$ cat src/rtl/ftdi_packet_engine.sv
// ============================================================================
//  Module      : ftdi_packet_engine
//  Description : Collects PKT_LEN words over the RX four-phase handshake,
//                transforms each word and echoes the packet over TX.
//                Optional macro FTDI_PKT_CHECKSUM_EN appends a modulo-sum word.
//  Revision    : 1.0  initial release
// ============================================================================
`default_nettype none

module ftdi_packet_engine #(
   parameter int                DATA_W     = 8,
   parameter int                PKT_LEN    = 5,
   parameter logic [DATA_W-1:0] MATCH_WORD = DATA_W'('hAA),
   parameter int                MODE       = 1
) (
   input  logic              in_clk,
   input  logic              in_rst,
   input  logic [DATA_W-1:0] in_rx_data,
   input  logic              in_rx_hsk_req,
   output logic              out_rx_hsk_ack,
   output logic              out_rx_en,
   output logic [DATA_W-1:0] out_tx_data,
   input  logic              in_tx_hsk_ack,
   output logic              out_tx_hsk_req,
   output logic              out_busy,
   output logic [7:0]        out_pkt_cnt
);

   localparam int IDX_W = $clog2(PKT_LEN + 1);

   typedef enum logic [2:0] {
      S_IDLE    = 3'd0,
      S_RX_ACK  = 3'd1,
      S_TX_LOAD = 3'd2,
      S_TX_REQ  = 3'd3,
      S_TX_WAIT = 3'd4
   } state_t;

   state_t            state_q, state_d;
   logic [IDX_W-1:0]  rx_idx_q, rx_idx_d;
   logic [IDX_W-1:0]  tx_idx_q, tx_idx_d;
   logic [7:0]        pkt_cnt_q, pkt_cnt_d;
   logic [DATA_W-1:0] tx_data_q, tx_data_d;
   logic [DATA_W-1:0] buf_q [PKT_LEN];
   logic [DATA_W-1:0] buf_d [PKT_LEN];
   logic [DATA_W-1:0] rd_word;
`ifdef FTDI_PKT_CHECKSUM_EN
   logic [DATA_W-1:0] sum_q, sum_d;
   logic              sum_phase_q, sum_phase_d;
`endif

   function automatic logic [DATA_W-1:0] xform(input logic [DATA_W-1:0] w);
      case (MODE)
         0:       xform = w;
         1:       xform = (w == MATCH_WORD) ? ~w : w;
         default: xform = ~w;
      endcase
   endfunction

   always_comb begin
      state_d   = state_q;
      rx_idx_d  = rx_idx_q;
      tx_idx_d  = tx_idx_q;
      pkt_cnt_d = pkt_cnt_q;
      tx_data_d = tx_data_q;
      buf_d     = buf_q;
`ifdef FTDI_PKT_CHECKSUM_EN
      sum_d       = sum_q;
      sum_phase_d = sum_phase_q;
`endif
      // Compare-based read mux keeps the index width independent of PKT_LEN
      rd_word = '0;
      for (int i = 0; i < PKT_LEN; i++) begin
         if (tx_idx_q == IDX_W'(i)) rd_word = buf_q[i];
      end

      case (state_q)
         S_IDLE: begin
            if (in_rx_hsk_req) begin
               for (int i = 0; i < PKT_LEN; i++) begin
                  if (rx_idx_q == IDX_W'(i)) buf_d[i] = in_rx_data;
               end
               rx_idx_d = rx_idx_q + 1'b1;
               state_d  = S_RX_ACK;
            end
         end
         S_RX_ACK: begin
            if (!in_rx_hsk_req) begin
               if (rx_idx_q == IDX_W'(PKT_LEN)) begin
                  rx_idx_d = '0;
                  state_d  = S_TX_LOAD;
               end else begin
                  state_d = S_IDLE;
               end
            end
         end
         S_TX_LOAD: begin
`ifdef FTDI_PKT_CHECKSUM_EN
            if (sum_phase_q) begin
               tx_data_d = sum_q;
            end else begin
               tx_data_d = xform(rd_word);
               sum_d     = sum_q + xform(rd_word);
            end
`else
            tx_data_d = xform(rd_word);
`endif
            state_d = S_TX_REQ;
         end
         S_TX_REQ: begin
            if (in_tx_hsk_ack) begin
               state_d = S_TX_WAIT;
`ifdef FTDI_PKT_CHECKSUM_EN
               if (!sum_phase_q) tx_idx_d = tx_idx_q + 1'b1;
`else
               tx_idx_d = tx_idx_q + 1'b1;
`endif
            end
         end
         S_TX_WAIT: begin
            if (!in_tx_hsk_ack) begin
               if (tx_idx_q != IDX_W'(PKT_LEN)) begin
                  state_d = S_TX_LOAD;
               end else begin
`ifdef FTDI_PKT_CHECKSUM_EN
                  // Data words done: one more pass through TX_LOAD for the sum
                  if (!sum_phase_q) begin
                     sum_phase_d = 1'b1;
                     state_d     = S_TX_LOAD;
                  end else begin
                     sum_phase_d = 1'b0;
                     sum_d       = '0;
                     tx_idx_d    = '0;
                     pkt_cnt_d   = pkt_cnt_q + 8'd1;
                     state_d     = S_IDLE;
                  end
`else
                  tx_idx_d  = '0;
                  pkt_cnt_d = pkt_cnt_q + 8'd1;
                  state_d   = S_IDLE;
`endif
               end
            end
         end
         default: state_d = S_IDLE;
      endcase
   end

   always_ff @(posedge in_clk) begin
      if (in_rst) begin
         state_q   <= S_IDLE;
         rx_idx_q  <= '0;
         tx_idx_q  <= '0;
         pkt_cnt_q <= '0;
         tx_data_q <= '0;
`ifdef FTDI_PKT_CHECKSUM_EN
         sum_q       <= '0;
         sum_phase_q <= 1'b0;
`endif
      end else begin
         state_q   <= state_d;
         rx_idx_q  <= rx_idx_d;
         tx_idx_q  <= tx_idx_d;
         pkt_cnt_q <= pkt_cnt_d;
         tx_data_q <= tx_data_d;
`ifdef FTDI_PKT_CHECKSUM_EN
         sum_q       <= sum_d;
         sum_phase_q <= sum_phase_d;
`endif
      end
   end

   // Packet storage needs no reset: every slot is written before it is read
   always_ff @(posedge in_clk) begin
      buf_q <= buf_d;
   end

   assign out_rx_en      = (state_q == S_IDLE);
   assign out_rx_hsk_ack = (state_q == S_RX_ACK);
   assign out_tx_hsk_req = (state_q == S_TX_REQ);
   assign out_busy       = (state_q != S_IDLE);
   assign out_tx_data    = tx_data_q;
   assign out_pkt_cnt    = pkt_cnt_q;

endmodule

`default_nettype wire

$ cat config.mk
export PLATFORM = asap7
export DESIGN_NAME = ftdi_packet_engine
export DESIGN_NICKNAME = d
export VERILOG_FILES = /design/src/rtl/ftdi_packet_engine.sv
export SDC_FILE = /design/constraint.sdc
export NUM_CORES = 1
export LEC_CHECK = 0
export BUFFER_PORTS_ARGS = -buffer_cell BUFx2_ASAP7_75t_R
export CAP_MARGIN = 20
export CORE_UTILIZATION = 59
export CORNER = TC
export CTS_BUF_LIST = BUFx2_ASAP7_75t_R BUFx4_ASAP7_75t_R BUFx8_ASAP7_75t_R
export DETAILED_ROUTE_END_ITERATION = 10
export PLACE_DENSITY = 0.92
export SLEW_MARGIN = 25
export SYNTH_ARGS = -nofsm -noshare
export SYNTH_HDL_FRONTEND = slang
export SYNTH_SLANG_ARGS = --single-unit
$ cat constraint.sdc
# times in ps, capacitances in fF
create_clock -name in_clk -period 530 [get_ports in_clk]
set_clock_uncertainty 20 [all_clocks]
set_input_delay 106 -clock in_clk [delete_from_list [all_inputs] [get_ports in_clk]]
set_output_delay 106 -clock in_clk [all_outputs]
set_load 2 [all_outputs]
==> flow_metrics.py <==
metrics = {
    "status": {
        "outcome": "finished clean",
    },
    "floorplanning": {
        "die_h_um": 10.9,
        "fp.dieW_um": 10.9,
        "coreArea_um2": 76.0,
        "row_count": 32,
        "floorplan.die_area_um2": 118,
        "start_util_pct": 60.8,
        "ios": 32,
    },
    "yosys": {
        "synth-main-ff-cell": "DFFHQNx1",
        "post_synth_and_or_nand_nor_area_fraction_pct": 28.6,
        "synth_nets": 385,
        "synthCells": 373,
        "synth-async-reset-ratio_pct": 0,
        "netlist_area_um2": 46.2,
        "synth-xor-area-share_pct": 2.11,
        "synth_compound_gate_area_share_pct": 19.8,
        "ys_ff_latch": 65,
        "synth_comb_area_leader": "simple AND/OR/NAND/NOR gates",
        "synthAdderAreaFrac_pct": 0,
        "synth_cell_types": 28,
        "synth_area_per_cell_um2": 0.124,
        "ys_seq_area_share_pct": 41.0,
        "yosys_warnings": 1,
    },
    "sta": {
        "final-setup-viol-count": 0,
        "maxSlewViolCount": 0,
        "relSlewSlack_pct": 48.7,
        "grt_setup_unrepaired": "false",
        "fin_crit_sh_pct": 74.7,
        "tightest_slew_ps": 164,
        "clock.fmax_ghz": 2.52,
        "post-route-min-period_ps": 396,
        "final.setup.tns_ps": 0,
        "finalHoldViolCount": 0,
    },
    "drt": {
        "m4_length_um": 73,
        "drc": 0,
        "wl_per_cell_um": 1.68,
        "drt-initial-drc-count": 97,
        "wl_m2_um": 302,
        "drt-total-wl_um": 772,
        "ant_nets": 0,
        "vias_per_cell": 6.90,
        "via_count": 3167,
        "dr.pass1.iters": 4,
        "wl_m3_um": 375,
    },
    "place": {
        "place_congestion": 0.582,
        "place_inst": 444,
        "hpwlAfterDp_um": 552,
        "port_buffers": 31,
    },
    "critical_path": {
        "path_class": "reg -> out",
        "r2r_cells": 6,
        "endpoint_kind": "output port",
        "max_stage_delay_ps": 93,
        "critical-path-top-delay-family": "flip-flops",
        "path_max_fanout": 12,
        "cp.required_ps": 404,
        "r2r_slack_ps": 137,
        "reg2reg_from": "tx_idx_q[2]$_SDFFE_PP0P_",
        "r2r-end": "out_tx_data[4]$_SDFFE_PP0P_",
        "slowest_stage": "DFFHQNx1",
        "cp_cell_sequence": "INVx1 -> OR3x1 -> INVx1 -> BUFx2",
        "critical_path_arrival_ps": 270,
        "cpMostUsedCell": "INVx1",
        "startpoint_type": "register",
        "cp_num_buf_inv": 3,
    },
    "min_path": {
        "min_path_type": "reg -> reg",
        "min-delay-start": "out_tx_data[5]$_SDFFE_PP0P_",
        "holdPathEnd": "out_tx_data[5]$_SDFFE_PP0P_",
        "hold_depth": 1,
    },
    "cts": {
        "cts_tree": "built",
        "root_buffer": "BUFx2",
        "clk_pin_slew_ps": 32,
        "cts-resized-gates": 0,
        "clock_latency_ps": 63,
        "htree_num_levels": 3,
        "cts_buffers": 9,
        "hold_buffers": 0,
        "postCtsSetupRepairBufs": 0,
        "cts_sinks": 65,
        "cts_buffer_depth": 2,
    },
    "power": {
        "power_density_nw_per_um2": 9030,
        "leakage_nw": 43.0,
        "ir_worst_vdd_v": 0.00185,
    },
    "global_routing": {
        "gr-total-overflow": 0,
        "grt_max_degree": 23,
        "grt_pass1_vias": 2853,
        "grt_pass1_wl_um": 1270,
        "grt_util_all_layers_pct": 8.13,
    },
    "cells_and_area": {
        "fin_cells": 459,
        "area_delta_synth_final_pct": 7.69,
        "fill_cells": 411,
        "final_nets": 403,
        "diodes": 0,
        "drive_gt1_share_pct": 25.1,
    },
    "job": {
        "drv_cap": 0,
    },
}
final cells by class:
type / count / area (um2) / area share (%)
well taps: 64 / 1.87 / 3.75
clock inverters: 2 / 0.146 / 0.293
repair buffers: 32 / 2.35 / 4.71
flip-flops and latches: 65 / 19.0 / 38.1
clock buffers: 13 / 1.25 / 2.52
multi-input cells: 240 / 23.4 / 46.9
inverters: 43 / 1.88 / 3.78
power by group:
group / switching, mW / internal [mW]
logic: 0.0472 / 0.0695
registers: 0.0299 / 0.215
clock network: 0.0494 / 0.0391
total: 0.127 / 0.323
placed cells by master, fill, tap and decap left out, types with 2 or more instances in the layout:
master and count:
AND2x2 15, OAI22x1 4, NAND2x1 20, BUFx2 41
NOR2x1 44, NAND3x1 2, BUFx8 3, OR2x2 6
AND4x1 6, AO21x1 53, DFFHQNx1 65, OR3x1 15
OAI21x1 6, OR4x1 9, XNOR2x2 5, OA211x2 10
OA21x2 13, AND3x1 24, INVx1 43, INVx3 2
sequential cells by signal (all words and copies together) (netlist names):
register     cells
buf_q           40
out_pkt_cnt      8
out_tx_data      8
rx_idx_q         3
state_q          3
tx_idx_q         3
how the worst max path moves through the flow:
stage | from | end | slack, ps | cells after the start
after detailed placement | tx_idx_q[2]$_SDFFE_PP0P_ | out_tx_data[4]$_SDFFE_PP0P_ | 138 | 6
after global placement | tx_idx_q[2]$_SDFFE_PP0P_ | out_tx_data[4]$_SDFFE_PP0P_ | 145 | 6
final | state_q[2]$_SDFFE_PP0P_ | out_tx_hsk_req | 134 | 4
after CTS | state_q[2]$_SDFFE_PP0P_ | out_tx_hsk_req | 133 | 4
after floorplan | tx_idx_q[2]$_SDFFE_PP0P_ | out_tx_data[4]$_SDFFE_PP0P_ | 199 | 7
after global routing | state_q[2]$_SDFFE_PP0P_ | out_tx_hsk_req | 121 | 4
Yosys cell counts (all sizes together), types with 9 or more instances:
master / n / share of area [%]
DFFHQN: 65 / 41
AO21: 53 / 10
NOR2: 44 / 8.3
INV: 43 / 4.1
BUF: 25 / 4.4
AND3: 24 / 4.5
NAND2: 20 / 3.8
AND2: 15 / 2.8
OR3: 15 / 2.8
OA21: 13 / 2.9
OA211: 10 / 2.5
OR4: 9 / 2.0
metrics by stage:
stage	hold WS [ps]	power [mW]	setup WS, ps	util (%)	area (um2)
floorplan	30.7	0.355	199	-	46.2
global placement	32.9	0.365	145	63.7	48.4
detailed placement	32.7	0.367	138	63.7	48.4
CTS	31.5	0.450	133	65.5	49.8
global route	28.1	0.463	121	65.5	49.8
finish	31.7	0.450	134	65.5	49.8
layer usage:
metal | up-vias | share of wire, % | GRT usage (%)
M7 | - | 0 | 0
M6 | 0 | 0 | 0
M5 | 0 | 2.6 | 2.88
M4 | 25 | 9.5 | 2.61
M3 | 215 | 49 | 15.7
M2 | 1653 | 39 | 18.5
M1 | 1274 | - | -
cells by family (layout without fill, tap and decap cells):
group | count (synthesis) | after routing
AOI/OAI and AO/OA | 90 | 90
and+or+nand+nor | 144 | 144
buffers and inverters | 68 | 90
xor gates and xnor gates | 6 | 6
DFF | 65 | 65
worst reg2reg max path, delay by kind of cell (launching register included):
kind / cells / stage delay (ps)
AO/OA/AOI/OAI: 4 / 133
flip-flops: 1 / 100
buffers and inverters: 1 / 77
AND/OR/NAND/NOR: 1 / 56
(Power assumes the default switching activity.)
